[config.mk]
export PLATFORM = ihp-sg13g2
export DESIGN_NAME = serial_pw_rx
export DESIGN_NICKNAME = d
export VERILOG_FILES = /design/src/rtl/serial_pw_rx.sv
export SDC_FILE = /design/constraint.sdc
export NUM_CORES = 1
export LEC_CHECK = 0
export BUFFER_PORTS_ARGS = -buffer_cell sg13g2_buf_4
export CORE_MARGIN = 20
export CORE_UTILIZATION = 35
export CTS_BUF_LIST = sg13g2_buf_16
export CTS_CLUSTER_DIAMETER = 200
export DETAILED_ROUTE_END_ITERATION = 10
export SLEW_MARGIN = 0
export SYNTH_ARGS = -nofsm -noshare
export SYNTH_HDL_FRONTEND = slang
export SYNTH_SLANG_ARGS = --single-unit
[constraint.sdc]
create_clock -name clk -period 1.8 [get_ports clk]
set_input_delay 0.18 -clock clk [delete_from_list [all_inputs] [get_ports clk]]
set_output_delay 0.18 -clock clk [all_outputs]
set_load 0.02 [all_outputs]
[src/rtl/serial_pw_rx.sv]
// Pulse-width-coded serial receiver: synchronizes the line, measures high pulse widths,
// assembles MSB-first words and buffers them in a FIFO. Define SERIAL_PW_RX_STATS_EN for the error counter.
module serial_pw_rx #(
  parameter int WORD_W     = 8,
  parameter int THRESH     = 8,
  parameter int MIN_PULSE  = 2,
  parameter int MAX_PULSE  = 15,
  parameter int IDLE_TO    = 48,
  parameter int FIFO_DEPTH = 4
) (
  input  logic              clk,
  input  logic              rst_n,
  input  logic              serial_in,
  output logic [WORD_W-1:0] rx_data,
  output logic              rx_valid,
  input  logic              rx_ready,
  output logic              overflow,
  output logic              frame_err,
  input  logic              clr_err,
  output logic [7:0]        err_cnt
);

  localparam int BW = $clog2(WORD_W + 1);
  localparam int GW = $clog2(IDLE_TO + 1);
  localparam int AW = $clog2(FIFO_DEPTH);
  localparam logic [4:0]    THR_W    = 5'(THRESH);
  localparam logic [4:0]    MIN_W    = 5'(MIN_PULSE);
  localparam logic [4:0]    MAX_W    = 5'(MAX_PULSE);
  localparam logic [BW-1:0] LAST_BIT = BW'(WORD_W - 1);
  localparam logic [GW-1:0] GAP_LAST = GW'(IDLE_TO - 1);

  localparam logic [1:0] ST_IDLE  = 2'd0;
  localparam logic [1:0] ST_HIGH  = 2'd1;
  localparam logic [1:0] ST_GAP   = 2'd2;
  localparam logic [1:0] ST_FAULT = 2'd3;

  logic              sync1_q, s_q, s_prev_q;
  logic [1:0]        settle_q, settle_d;
  logic [1:0]        state_q, state_d;
  logic [4:0]        w_q, w_d;
  logic [GW-1:0]     gap_q, gap_d;
  logic [BW-1:0]     bitcnt_q, bitcnt_d;
  logic [WORD_W-1:0] shift_q, shift_d;
  logic              done_q, done_d;
  logic              ferr_ev;

  // After reset the line is trusted only once the synchronizer and s_prev hold real samples;
  // a line found already high is swallowed through FAULT without flagging an error.
  always_comb begin
    settle_d = (settle_q == 2'd3) ? 2'd3 : settle_q + 2'd1;
    state_d  = state_q;
    w_d      = w_q;
    gap_d    = gap_q;
    bitcnt_d = bitcnt_q;
    shift_d  = shift_q;
    done_d   = 1'b0;
    ferr_ev  = 1'b0;
    case (state_q)
      ST_IDLE: begin
        if (settle_q == 2'd3 && s_q) begin
          if (s_prev_q) begin
            state_d = ST_FAULT;
          end else begin
            state_d = ST_HIGH;
            w_d     = 5'd1;
          end
        end
      end
      ST_GAP: begin
        if (s_q) begin
          state_d = ST_HIGH;
          w_d     = 5'd1;
        end else if (gap_q >= GAP_LAST) begin
          state_d  = ST_IDLE;
          bitcnt_d = '0;
          ferr_ev  = 1'b1;
        end else begin
          gap_d = gap_q + GW'(1);
        end
      end
      ST_HIGH: begin
        if (s_q) begin
          if (w_q >= MAX_W) begin
            state_d  = ST_FAULT;
            bitcnt_d = '0;
            ferr_ev  = 1'b1;
          end else begin
            w_d = (w_q == 5'd31) ? 5'd31 : w_q + 5'd1;
          end
        end else if (w_q < MIN_W) begin
          ferr_ev = 1'b1;
          gap_d   = GW'(1);
          state_d = (bitcnt_q == '0) ? ST_IDLE : ST_GAP;
        end else begin
          shift_d = WORD_W'({shift_q, (w_q >= THR_W)});
          gap_d   = GW'(1);
          if (bitcnt_q == LAST_BIT) begin
            state_d  = ST_IDLE;
            bitcnt_d = '0;
            done_d   = 1'b1;
          end else begin
            state_d  = ST_GAP;
            bitcnt_d = bitcnt_q + BW'(1);
          end
        end
      end
      default: begin
        if (!s_q) state_d = ST_IDLE;
      end
    endcase
  end

  always_ff @(posedge clk or negedge rst_n) begin
    if (!rst_n) begin
      sync1_q  <= 1'b0;
      s_q      <= 1'b0;
      s_prev_q <= 1'b0;
      settle_q <= 2'd0;
      state_q  <= ST_IDLE;
      w_q      <= '0;
      gap_q    <= '0;
      bitcnt_q <= '0;
      shift_q  <= '0;
      done_q   <= 1'b0;
    end else begin
      sync1_q  <= serial_in;
      s_q      <= sync1_q;
      s_prev_q <= s_q;
      settle_q <= settle_d;
      state_q  <= state_d;
      w_q      <= w_d;
      gap_q    <= gap_d;
      bitcnt_q <= bitcnt_d;
      shift_q  <= shift_d;
      done_q   <= done_d;
    end
  end

  // The completed word sits in shift_q for the cycle after completion and is pushed from there.
  logic [WORD_W-1:0] mem_q [FIFO_DEPTH];
  logic [AW-1:0]     wr_q, rd_q;
  logic [AW:0]       cnt_q;
  logic              full, pop, push_ok, drop;

  assign rx_valid = (cnt_q != '0);
  assign full     = (cnt_q == (AW+1)'(FIFO_DEPTH));
  assign pop      = rx_valid && rx_ready;
  assign push_ok  = done_q && (!full || pop);
  assign drop     = done_q && full && !pop;
  assign rx_data  = rx_valid ? mem_q[rd_q] : '0;

  always_ff @(posedge clk) begin
    if (push_ok) mem_q[wr_q] <= shift_q;
  end

  always_ff @(posedge clk or negedge rst_n) begin
    if (!rst_n) begin
      wr_q      <= '0;
      rd_q      <= '0;
      cnt_q     <= '0;
      overflow  <= 1'b0;
      frame_err <= 1'b0;
    end else begin
      if (push_ok) wr_q <= wr_q + AW'(1);
      if (pop)     rd_q <= rd_q + AW'(1);
      case ({push_ok, pop})
        2'b10:   cnt_q <= cnt_q + (AW+1)'(1);
        2'b01:   cnt_q <= cnt_q - (AW+1)'(1);
        default: cnt_q <= cnt_q;
      endcase
      overflow  <= drop    | (overflow  & ~clr_err);
      frame_err <= ferr_ev | (frame_err & ~clr_err);
    end
  end

`ifdef SERIAL_PW_RX_STATS_EN
  logic [7:0] err_q;
  logic [8:0] err_sum;

  always_comb begin
    err_sum = (clr_err ? 9'd0 : {1'b0, err_q}) + 9'(ferr_ev) + 9'(drop);
  end

  always_ff @(posedge clk or negedge rst_n) begin
    if (!rst_n) err_q <= 8'd0;
    else        err_q <= (err_sum > 9'd255) ? 8'hFF : err_sum[7:0];
  end

  assign err_cnt = err_q;
`else
  assign err_cnt = 8'd0;
`endif

endmodule

After elaboration in Yosys (flattened, before gate mapping)
Memory sizes are Yosys's and may differ from the RTL's.
Index checks and enable logic that the tools add are counted.
- register bits: 40
- RAM bits: 32
- input bits: 5
- output and inout port bits: 19
- word-level logic and storage cells: 119
- memories: 1
- add/subtract/negate cells: 8
- order comparisons: 4
- equal/unequal tests: 21
- mux-type cells: 44
- bitwise operators: 7
- reductions and logical operators: 19
- memory list (name ; words ; bits a word ; read ports ; clocked after Yosys merged registers in ; write ports ; RTL line ; RTL):
    mem_q ; 4 ; 8 ; 1 ; 0 ; 1 ; 140 ; logic [WORD_W-1:0] mem_q [FIFO_DEPTH];
- operators with widths (kind ; count):
    two-way mux 5 bit ; 6
    two-way mux 4 bit ; 6
    two-way mux 2 bit ; 11
    two-way mux 6 bit ; 3
    != test 2 bit, second input constant ; 9
    case mux 5 bit (3 select lines) ; 1
    case mux 6 bit (2 select lines) ; 1
    two-way mux 1 bit ; 11
    >= comparator 5 x 4 -> 1 bit, second input constant ; 2
    != test 3 bit, second input constant ; 3
    two-way mux 8 bit ; 1
    case mux 4 bit (2 select lines) ; 1
    AND reduction 4 bit ; 2
    adder 2 x 1 -> 2 bit, second input constant ; 3
    adder 6 x 1 -> 6 bit, second input constant ; 1
    == test 2 bit, second input constant ; 3
    >= comparator 6 bit, second input constant ; 1
    case mux 2 bit (3 select lines) ; 1
    case mux 3 bit (2 select lines) ; 1
    AND reduction 6 bit ; 1
    nonzero test 3 bit ; 2
    adder 5 x 1 -> 5 bit, second input constant ; 1
    == test 5 bit, second input constant ; 1
    logical AND 1 bit ; 5
    other kinds (19) ; 26

Depth between registers and ports, before layout
Gate-level depths: netlist of run 1.
- word-level depth: 6
- depth in mapped cells: 7

Least setup slack after synthesis of run 1
OpenSTA, ideal clock, no wires.
- path type: reg-to-reg
- start: reg cnt_q[1]
- end: mem mem_q[0][0]
- setup time: 0.122 ns
- arrival: 0.933 ns
- path slack: 0.745 ns
- stages on the path, launching flop included: 7
- clock period less this slack: 1.055 ns
- cell sequence: dfrbpq_1 > buf_8 > nor2_1 > nand3b_1 > nand2_1 > nor3_2 > mux2_1
- cells in the longest elaborated chain, start to end: 6
- RTL lines (item ; RTL line ; RTL):
    from (decl) ; 142 ; logic [AW:0] cnt_q;
    from (signal assigned) ; 167 ; 2'b10: cnt_q <= cnt_q + (AW+1)'(1);
    from (signal assigned) ; 168 ; 2'b01: cnt_q <= cnt_q - (AW+1)'(1);
    from (signal assigned) ; 169 ; default: cnt_q <= cnt_q;
    == test 3 bit or nonzero test 3 bit (tied branches) ; 146, 145 ;
    zero test 1 bit or logical AND 1 bit (tied branches) ; 148, 147 ;
    logical OR 1 bit * ; 148 ; assign push_ok = done_q && (!full || pop);
    logical AND 1 bit * ; 148 ;
    two-way mux 1 bit * ; 153 ; if (push_ok) mem_q[wr_q] <= shift_q;
    two-way mux 1 bit (not written as such) * ; 153 ;
    to (decl) ; 140 ;
Every way passes the cells marked *; elsewhere a longest branch is shown, timed or not.

Final worst setup path of run 1
- start: reg cnt_q[0]
- end: mem mem_q[0][5]
Same word-level chain as after synthesis.

==> flow_summary.yaml, run 1 <==
die:
  rows: 35
  start_util: 0.361
  chipWidth_um: 176
  core_um2: 17900
  dieArea_um2: 30900
  tap_cells: 0
  ioPinCount: 24
  die_y_um: 176
setup_path:
  end_kind: "register"
  slowest_stage: "nor3_2"
  start_kind: "register"
  r2r_slack_ns: 0.48
  cp_slowest_stage_delay_ns: 0.39
  required_ns: 1.89
  cp_top_family: "simple AND/OR/NAND/NOR gates"
  crit_arrival_ns: 1.41
  path_buf_inv: 0
  cp_cell_sequence: "nor2_1 -> nand3b_1 -> nand2_1 -> nor3_2 -> mux2_1"
  path_max_fanout: 8
  crit_type: "reg2reg"
drt:
  drtIter0Drc: 86
  wl_per_cell_um: 24.9
  avgViaCountPerCell: 6.04
  drtAntennaViolNets: 0
  dr_total_vias: 2411
  drcViolationCount: 0
  drt_wl_total_um: 9950
  first_pass_iters: 4
cells_and_area:
  finalInstanceArea_um2: 7680
  n_fill_cell: 1041
  seqCellArea_um2: 3530
  multi_input_area_um2: 2590
  synthToLayoutAreaGrowth_pct: 18.9
  post-route-util: 0.429
  fin_nets: 398
  drive_above_1_share: 0.0952
  diodes: 0
timing:
  finalHoldViolCount: 0
  setup_viol: 0
  worst_pin_slew_ns: 0.434
  slew_headroom: 0.827
  drv_fanout: 1
  slew_viol_final: 0
  setup-tns-final_ns: 0
  finalCritPeriodShare: 0.733
  rsz0062_at_grt: "no"
  skew_ns: 0.00840
  fmax_ghz: 0.758
  final.min_clock_period_ns: 1.32
cts:
  cts_setup_buffers: 0
  htree_levels: 4
  cts_tree: "done"
  cts-root-buf: "buf_16"
  cts.path.max_buffers: 2
  cts_buffers: 17
  cts.sink_count: 72
  post_cts_resized: 0
  clk_latency_ns: 0.21
  clk_pin_slew_ns: 0.02
  cts_hold_buf: 0
logic_synthesis:
  syn_area_per_cell_um2: 20.0
  synth_area_um2: 6460
  synthTopCellsByCount: "72 x dfrbpq_1, 40 x mux2_1, 23 x a21oi_1, 23 x o21ai_1"
  yosys_most_used_dff: "dfrbpq_1"
  seq_area_frac_synth: 0.546
  yosysMostFrequentCell: "dfrbpq_1"
  ys_types: 32
  yosys.area.top_type: "dfrbpq_1"
  syn_inst: 323
  ys_warn_count: 1
  synth_top_cell_area_share: 0.546
  synth.area.top_cells: "dfrbpq_1 55%, mux2_1 11%, mux4_1 4.7%"
  synth.ff_latch_count: 72
global_routing:
  grt_pass1_vias: 2611
  grt_overflow_total: 0
  grtUsageTotal: 0.0466
  grt_max_degree: 17
  grt_antenna_before_repair: 0
  grt_pass1_wl_um: 16400
placement:
  port_buffers: 15
  dpl.hpwl_um: 7200
  dpl_cell_area_um2: 6860
  globalplace.congestion: 0.484
run:
  maxCapViolations: 0
pwr:
  power.density_nw_per_um2: 670
  p_leak_nw: 692
  ir_worst_vdd_v: 0.00572
outcome:
  violations: "fanout limit"
  status: "finished, violations left"
worst_hold_path:
  hp-class: "in2reg"
## per-layer routing
layer / wire length, um / global-route usage / vias up
Metal5: 0 / 0 / -
Metal3: 4330 / 0.0732 / 36
Metal2: 5520 / 0.119 / 1076
Metal1: - / - / 1299
Metal4: 101 / 0 / 0
## cell families (layout without fill, tap and decap cells)
group	count (synthesis)	count (layout)	synth area share
compound gates	54	54	0.0795
xor+xnor	6	6	0.0135
buf+inv	39	77	0.0508
flops	72	72	0.546
mux	48	48	0.160
other cells	2	40	0.00225
simple gates	102	102	0.148
## through the flow
stage | hold slack (ns) | instances | power, W | setup WS [ns]
3_3_place_gp | 0.185 | 374 | 0.00322 | 0.590
4_1_cts | 0.0520 | 399 | 0.00517 | 0.474
3_5_place_dp | 0.184 | 374 | 0.00324 | 0.528
2_1_floorplan | 0.184 | 361 | 0.00310 | 0.745
5_1_grt | 0.0516 | 399 | 0.00532 | 0.396
6_report | 0.0627 | 399 | 0.00514 | 0.480
## power breakdown
group	total, W	switching (W)	internal, W
sequential	0.00249	0.000118	0.00237
clock	0.00192	0.000547	0.00137
combinational	0.000731	0.000339	0.000392
## final cells by class
type	count	share of cell area
sequential	72	0.459
multi-input combinational	210	0.337
clock buffer	17	0.100
timing repair buffer	35	0.0475
tie	40	0.0378
inverter	17	0.0121
clock inverter	8	0.00567
## flip-flops by register name, indices dropped and copies added (netlist names), 3 cells and up
register / flops
shift_q: 8
gap_q: 6
w_q: 5
bitcnt_q: 4
cnt_q: 3
mem_q: 32
## worst register-to-register path: cells and delay by family (launching register included)
kind | cells | stage delay, ns
flops | 1 | 0.24
mux | 1 | 0.25
simple gates | 4 | 0.72
## worst paths after layout
path                                           start                endpoint  cells after the start
min in group asynchronous                      rst_n      w_q[0]$_DFFE_PN0P_                      1
worst min-delay path                       serial_in       sync1_q$_DFF_PN0_                      1
worst max register to register  cnt_q[0]$_DFFE_PN0P_   mem_q[0][5]$_DFFE_PP_                      5
worst max-delay path            cnt_q[0]$_DFFE_PN0P_   mem_q[0][5]$_DFFE_PP_                      5
worst min register to register     sync1_q$_DFF_PN0_           s_q$_DFF_PN0_                      0
max in group asynchronous                      rst_n  shift_q[6]$_DFFE_PN0P_                      3
## placed cells by master (no fill, tap or decap), types with 4 or more instances in the layout
cell       n
buf_1     19
nand4_1    4
nand3_1   10
nand2_1   17
inv_1     25
nor2b_1   12
nor3_1    11
tielo      8
nand2b_1   5
nand3b_1   5
mux2_1    40
dfrbpq_1  72
tiehi     32
a22oi_1    5
nor2_1    16
xnor2_1    6
o21ai_1   23
or2_1      4
buf_4     15
a21oi_1   23
buf_16    17
mux4_1     8
and2_1     6
No activity file was read; power rests on OpenSTA's default activity.
==> run 2, diff against run 1 <==
==> constraint.sdc (replaced) <==
create_clock -name clk -period 1.1 [get_ports clk]
set_input_delay 0.11 -clock clk [delete_from_list [all_inputs] [get_ports clk]]
set_output_delay 0.11 -clock clk [all_outputs]
set_load 0.02 [all_outputs]
==> run 2 against run 1 <==
  * The flow still finishes with violations (fanout limit)
  * Clock power up 62%
  * Non-clock buffer count up 23
  * Sequential cell count stayed put
  * Critical path depth decreased by 1
  * Core utilization is 1.8 points higher
  * Final cell count increased by 5.8%
  * Highest routed layer unchanged
  * Largest power group unchanged
  * Global-route usage about the same
  * Critical path type is now reg2out
  * Hold slack better by 0.046 ns
  * Final area rose by 4.1%
  * Sequential power grew 64%
  * Total power up 66%
==> flow_summary.yaml, run 2 (same netlist as run 1, synthesis figures left out) <==
outcome:
  status: "finished, violations left"
  violations: "fanout limit"
global_routing:
  grt_max_degree: 17
  top_usage_layer: "Metal2"
  grt_overflow_total: 0
  grt_pass1_wl_um: 16200
  use_metal3: 0.0735
  grtUsagemetal4: 0.000440
  grt_antenna_before_repair: 0
  grtUsageTotal: 0.0463
  gr-usage-metal2: 0.116
  grt_pass1_vias: 2641
setup_path:
  path_max_fanout: 8
  required_ns: 0.99
  end_kind: "output port"
  start_kind: "register"
  crit_type: "reg2out"
  crit_arrival_ns: 0.92
cells_and_area:
  post-route-util: 0.447
  fin_nets: 421
  n_fill_cell: 1026
  largest_reg_flops: 32
  regMostFlops: "mem_q"
  synthToLayoutAreaGrowth_pct: 23.8
  most-common-layout-cells: "69 x dfrbpq_1, 40 x mux2_1, 32 x tiehi"
  diodes: 0
  reg_top3: "mem_q (32), shift_q (8), gap_q (6)"
  drive_above_1_share: 0.140
  layout_commonest_cell: "dfrbpq_1"
timing:
  whs_ns: 0.109
  finalHoldViolCount: 0
  worst_pin_slew_ns: 0.224
  final.min_clock_period_ns: 1.03
  drv_fanout: 1
  skew_ns: 0.00538
  fmax_ghz: 0.974
  setup-tns-final_ns: 0
  slew_viol_final: 0
  setup_ws_ns: 0.0732
  finalCritPeriodShare: 0.933
  setup_viol: 0
  slew_headroom: 0.910
drt:
  first_pass_iters: 4
  avgViaCountPerCell: 5.97
  wl_per_cell_um: 23.5
  drtAntennaViolNets: 0
  drcViolationCount: 0
  dr_total_vias: 2518
  drtIter0Drc: 95
  drt_wl_total_um: 9940
cts:
  cts.path.max_buffers: 2
  htree_levels: 4
  clk_latency_ns: 0.21
  clk_pin_slew_ns: 0.02
  cts_tree: "done"
  cts.sink_count: 72
  cts_buffers: 17
  cts-root-buf: "buf_16"
die:
  dieArea_um2: 30900
  chipWidth_um: 176
  rows: 35
  tap_cells: 0
  start_util: 0.361
  core_um2: 17900
  die_y_um: 176
  ioPinCount: 24
placement:
  port_buffers: 15
  dpl.hpwl_um: 7280
  globalplace.congestion: 0.483
  place_ws_ns: 0.0165
worst_hold_path:
  hp-class: "in2async"
pwr:
  p_leak_nw: 675
  power.density_nw_per_um2: 1070
  totalPowerFinal_w: 0.00856
  ir_worst_vdd_v: 0.0133
run:
  maxCapViolations: 0
## run 2: cell type report
| type | count | area [um^2] | area share |
|---|---|---|---|
| tie cells | 40 | 290 | 0.0363 |
| clock inverters | 8 | 43.5 | 0.00545 |
| multi-input cells | 210 | 2610 | 0.327 |
| clock buffers | 17 | 771 | 0.0964 |
| flip-flops and latches | 72 | 3530 | 0.442 |
| inverters | 17 | 92.5 | 0.0116 |
| repair buffers | 58 | 655 | 0.0819 |
## run 2: path summary, 6_finish.rpt
check	from	endpoint	slack [ns]	cells after the start
setup / recovery	rd_q[0]$_DFFE_PN0P_	rx_data[4]	0.07	4
hold / removal	rst_n	w_q[3]$_DFFE_PN0P_	0.11	1
setup reg to reg	gap_q[3]$_DFFE_PN0P_	gap_q[0]$_DFFE_PN0P_	0.08	5
hold reg to reg	sync1_q$_DFF_PN0_	s_q$_DFF_PN0_	0.19	0
max in group asynchronous	rst_n	frame_err$_DFF_PN0_	0.67	3
min in group clk	clr_err	overflow$_DFF_PN0_	0.13	4
## run 2: power breakdown
part / total, W / internal [W] / switching [W]
sequential: 0.00409 / 0.00389 / 0.000200
combinational: 0.00135 / 0.000756 / 0.000590
clock: 0.00312 / 0.00225 / 0.000877
## run 2: stage by stage
step | cells | cell area (um^2)
after floorplan | 361 | 6740
after detailed placement | 393 | 7070
final | 422 | 8000
after global placement | 393 | 7070
after CTS | 420 | 7910
after global routing | 422 | 8000
## run 2: layer usage
metal / routed length [um] / vias up
Metal1: - / 1350
Metal2: 5370 / 1125
Metal5: 0 / -
Metal4: 203 / 0
Metal3: 4360 / 43
## run 2: what timing repair did
item	in CTS	in global routing
setup endpoints to repair	3	17
pin swaps	1	5
hold endpoints to repair	1	0
setup buffers	1	2
hold buffers	1	0
resized for setup	1	15
## run 2: worst max-delay path, cell delays in order (launching register included)
cell      delay, ns
dfrbpq_2       0.20
buf_16         0.09
mux4_1         0.19
nor2b_1        0.11
buf_4          0.12
==> run 3, diff against run 2 <==
--- a/config.mk
+++ b/config.mk
@@ -6,11 +6,15 @@
 export NUM_CORES = 1
 export LEC_CHECK = 0
 export BUFFER_PORTS_ARGS = -buffer_cell sg13g2_buf_4
+export CELL_PAD_IN_SITES_DETAIL_PLACEMENT = 1
+export CELL_PAD_IN_SITES_GLOBAL_PLACEMENT = 1
 export CORE_MARGIN = 20
 export CORE_UTILIZATION = 35
 export CTS_BUF_LIST = sg13g2_buf_16
 export CTS_CLUSTER_DIAMETER = 200
 export DETAILED_ROUTE_END_ITERATION = 10
+export PLACE_DENSITY_LB_ADDON = 0.1
+export SKIP_LAST_GASP = 1
 export SLEW_MARGIN = 0
 export SYNTH_ARGS = -nofsm -noshare
 export SYNTH_HDL_FRONTEND = slang
==> run 3 against run 2 <==
  * The run still ends with fanout limit unresolved
  * Sequential cell count did not move
  * Total power rose by 1.4%
  * Clock power rose by 1%
  * Fmax barely moved
  * Count of clock-buffer cells in the layout did not move
  * Largest power group unchanged
  * Core utilization rose by 0.39 points
  * Highest routed layer unchanged
  * Combinational power rose by 9%
  * Sequential power barely moved
  * Global-route usage rose by 0.40 points
  * Final cell count rose by 0.24%
  * Via count fell by 1.4%
  * Critical path depth did not move
==> flow_summary.yaml, run 3 (same netlist as run 1, synthesis figures left out) <==
placement:
  globalplace.congestion: 0.481
  place_ws_ns: 0.0737
  port_buffers: 15
  dpl.hpwl_um: 8050
cts:
  cts.sink_count: 72
  cts_tree: "done"
  cts-root-buf: "buf_16"
  cts.path.max_buffers: 2
  clk_latency_ns: 0.22
  htree_levels: 4
  clk_pin_slew_ns: 0.02
  cts_buffers: 17
drt:
  dr_total_vias: 2484
  drtIter0Drc: 77
  wl_per_cell_um: 26.1
  avgViaCountPerCell: 5.87
  drt_wl_total_um: 11100
  first_pass_iters: 4
  drtAntennaViolNets: 0
  drcViolationCount: 0
setup_path:
  path_max_fanout: 8
  slowest_stage: "mux4_1"
  cp_cell_sequence: "buf_16 -> mux4_1 -> nor2b_2 -> buf_8"
  cp_slowest_stage_delay_ns: 0.23
  required_ns: 0.99
  cp_top_family: "multiplexers"
  start_kind: "register"
  path_buf_inv: 2
  crit_type: "reg2out"
  crit_arrival_ns: 0.92
  end_kind: "output port"
cells_and_area:
  reg_top3: "mem_q (32), shift_q (8), gap_q (6)"
  regMostFlops: "mem_q"
  layout_commonest_cell: "dfrbpq_1"
  largest_reg_flops: 32
  n_fill_cell: 1166
  most-common-layout-cells: "70 x dfrbpq_1, 40 x mux2_1, 32 x tiehi"
  drive_above_1_share: 0.156
  synthToLayoutAreaGrowth_pct: 24.9
  diodes: 0
  fin_nets: 422
  post-route-util: 0.450
die:
  rows: 35
  chipWidth_um: 176
  tap_cells: 0
  core_um2: 17900
  start_util: 0.361
  die_y_um: 176
  ioPinCount: 24
  dieArea_um2: 30900
outcome:
  status: "finished, violations left"
  violations: "fanout limit"
timing:
  finalHoldViolCount: 0
  worst_pin_slew_ns: 0.241
  fmax_ghz: 0.973
  setup-tns-final_ns: 0
  slew_headroom: 0.904
  setup_ws_ns: 0.0722
  skew_ns: 0.0160
  slew_viol_final: 0
  finalCritPeriodShare: 0.934
  rsz0062_at_grt: "yes"
  final.min_clock_period_ns: 1.03
  drv_fanout: 1
  setup_viol: 0
pwr:
  p_switching_w: 0.00173
  power.density_nw_per_um2: 1080
  combPwrFrac: 0.169
  pwr-share-seq: 0.467
  ir_worst_vdd_v: 0.0130
  p_leak_nw: 636
  clockPowerShare: 0.364
  totalPowerFinal_w: 0.00868
  p_int_w: 0.00695
  switching_share: 0.200
global_routing:
  grt_pass1_wl_um: 17700
  grt_pass1_vias: 2759
  grt_antenna_before_repair: 0
  grt_max_degree: 17
  grtUsageTotal: 0.0503
  grt_overflow_total: 0
worst_hold_path:
  hp-class: "in2reg"
run:
  maxCapViolations: 0
-- run 3: cell types whose count changed in the layout (fill, tap and decap cells not counted), sizes merged --
cell	delta
buf	+1
-- run 3: layer usage --
| layer | track usage | up-vias | wire length (um) |
|---|---|---|---|
| Metal1 | - | 1358 | - |
| Metal2 | 0.128 | 1115 | 6230 |
| Metal3 | 0.0788 | 11 | 4700 |
| Metal4 | 0 | 0 | 123 |
| Metal5 | 0 | - | 0 |
-- run 3: layout make-up --
class | instances | area, um^2 | share of cell area
Multi-Input combinational cell | 210 | 2620 | 0.325
Timing Repair Buffer | 59 | 719 | 0.0891
Tie cell | 40 | 290 | 0.0360
Clock buffer | 17 | 771 | 0.0956
Inverter | 17 | 92.5 | 0.0115
Sequential cell | 72 | 3530 | 0.438
Clock inverter | 8 | 43.5 | 0.00540
-- run 3: timing repair --
item                       4_1_cts  5_1_grt
pin swaps                        0        3
hold buffers                     1        0
resized for setup                3       16
hold endpoints to repair         1        0
setup endpoints to repair        8       31
setup buffers                    0        3
-- run 3: power groups by stage --
stage          sequential, W  combinational, W  clock, W
2_1_floorplan        0.00404           0.00103         0
3_3_place_gp         0.00408           0.00138         0
3_5_place_dp         0.00408           0.00140         0
4_1_cts              0.00406           0.00141   0.00322
5_1_grt              0.00408           0.00161   0.00332
6_report             0.00406           0.00147   0.00316
-- run 3: final timing paths --
kind,start,to,slack (ns),cells after the start
worst max-delay path,rd_q[0]$_DFFE_PN0P_,rx_data[0],0.07,4
max in group asynchronous,rst_n,s_prev_q$_DFF_PN0_,0.63,3
worst max register to register,gap_q[2]$_DFFE_PN0P_,gap_q[3]$_DFFE_PN0P_,0.09,5
worst min-delay path,rx_ready,rd_q[0]$_DFFE_PN0P_,0.08,3
min in group asynchronous,rst_n,gap_q[5]$_DFFE_PN0P_,0.10,1
worst min register to register,sync1_q$_DFF_PN0_,s_q$_DFF_PN0_,0.20,0
-- run 3: worst min-delay path, delay by kind of cell --
kind | cells | cell delay, ns
xor+xnor | 1 | 0.05
simple gates | 1 | 0.04
buf+inv | 1 | 0.06
-- run 3: metrics by stage --
stage	instances	area (um^2)	hold slack, ns
6_report	423	8070	0.0824
4_1_cts	420	7960	0.0699
3_3_place_gp	394	7120	0.187
2_1_floorplan	361	6740	0.142
3_5_place_dp	394	7120	0.188
5_1_grt	423	8070	0.0542
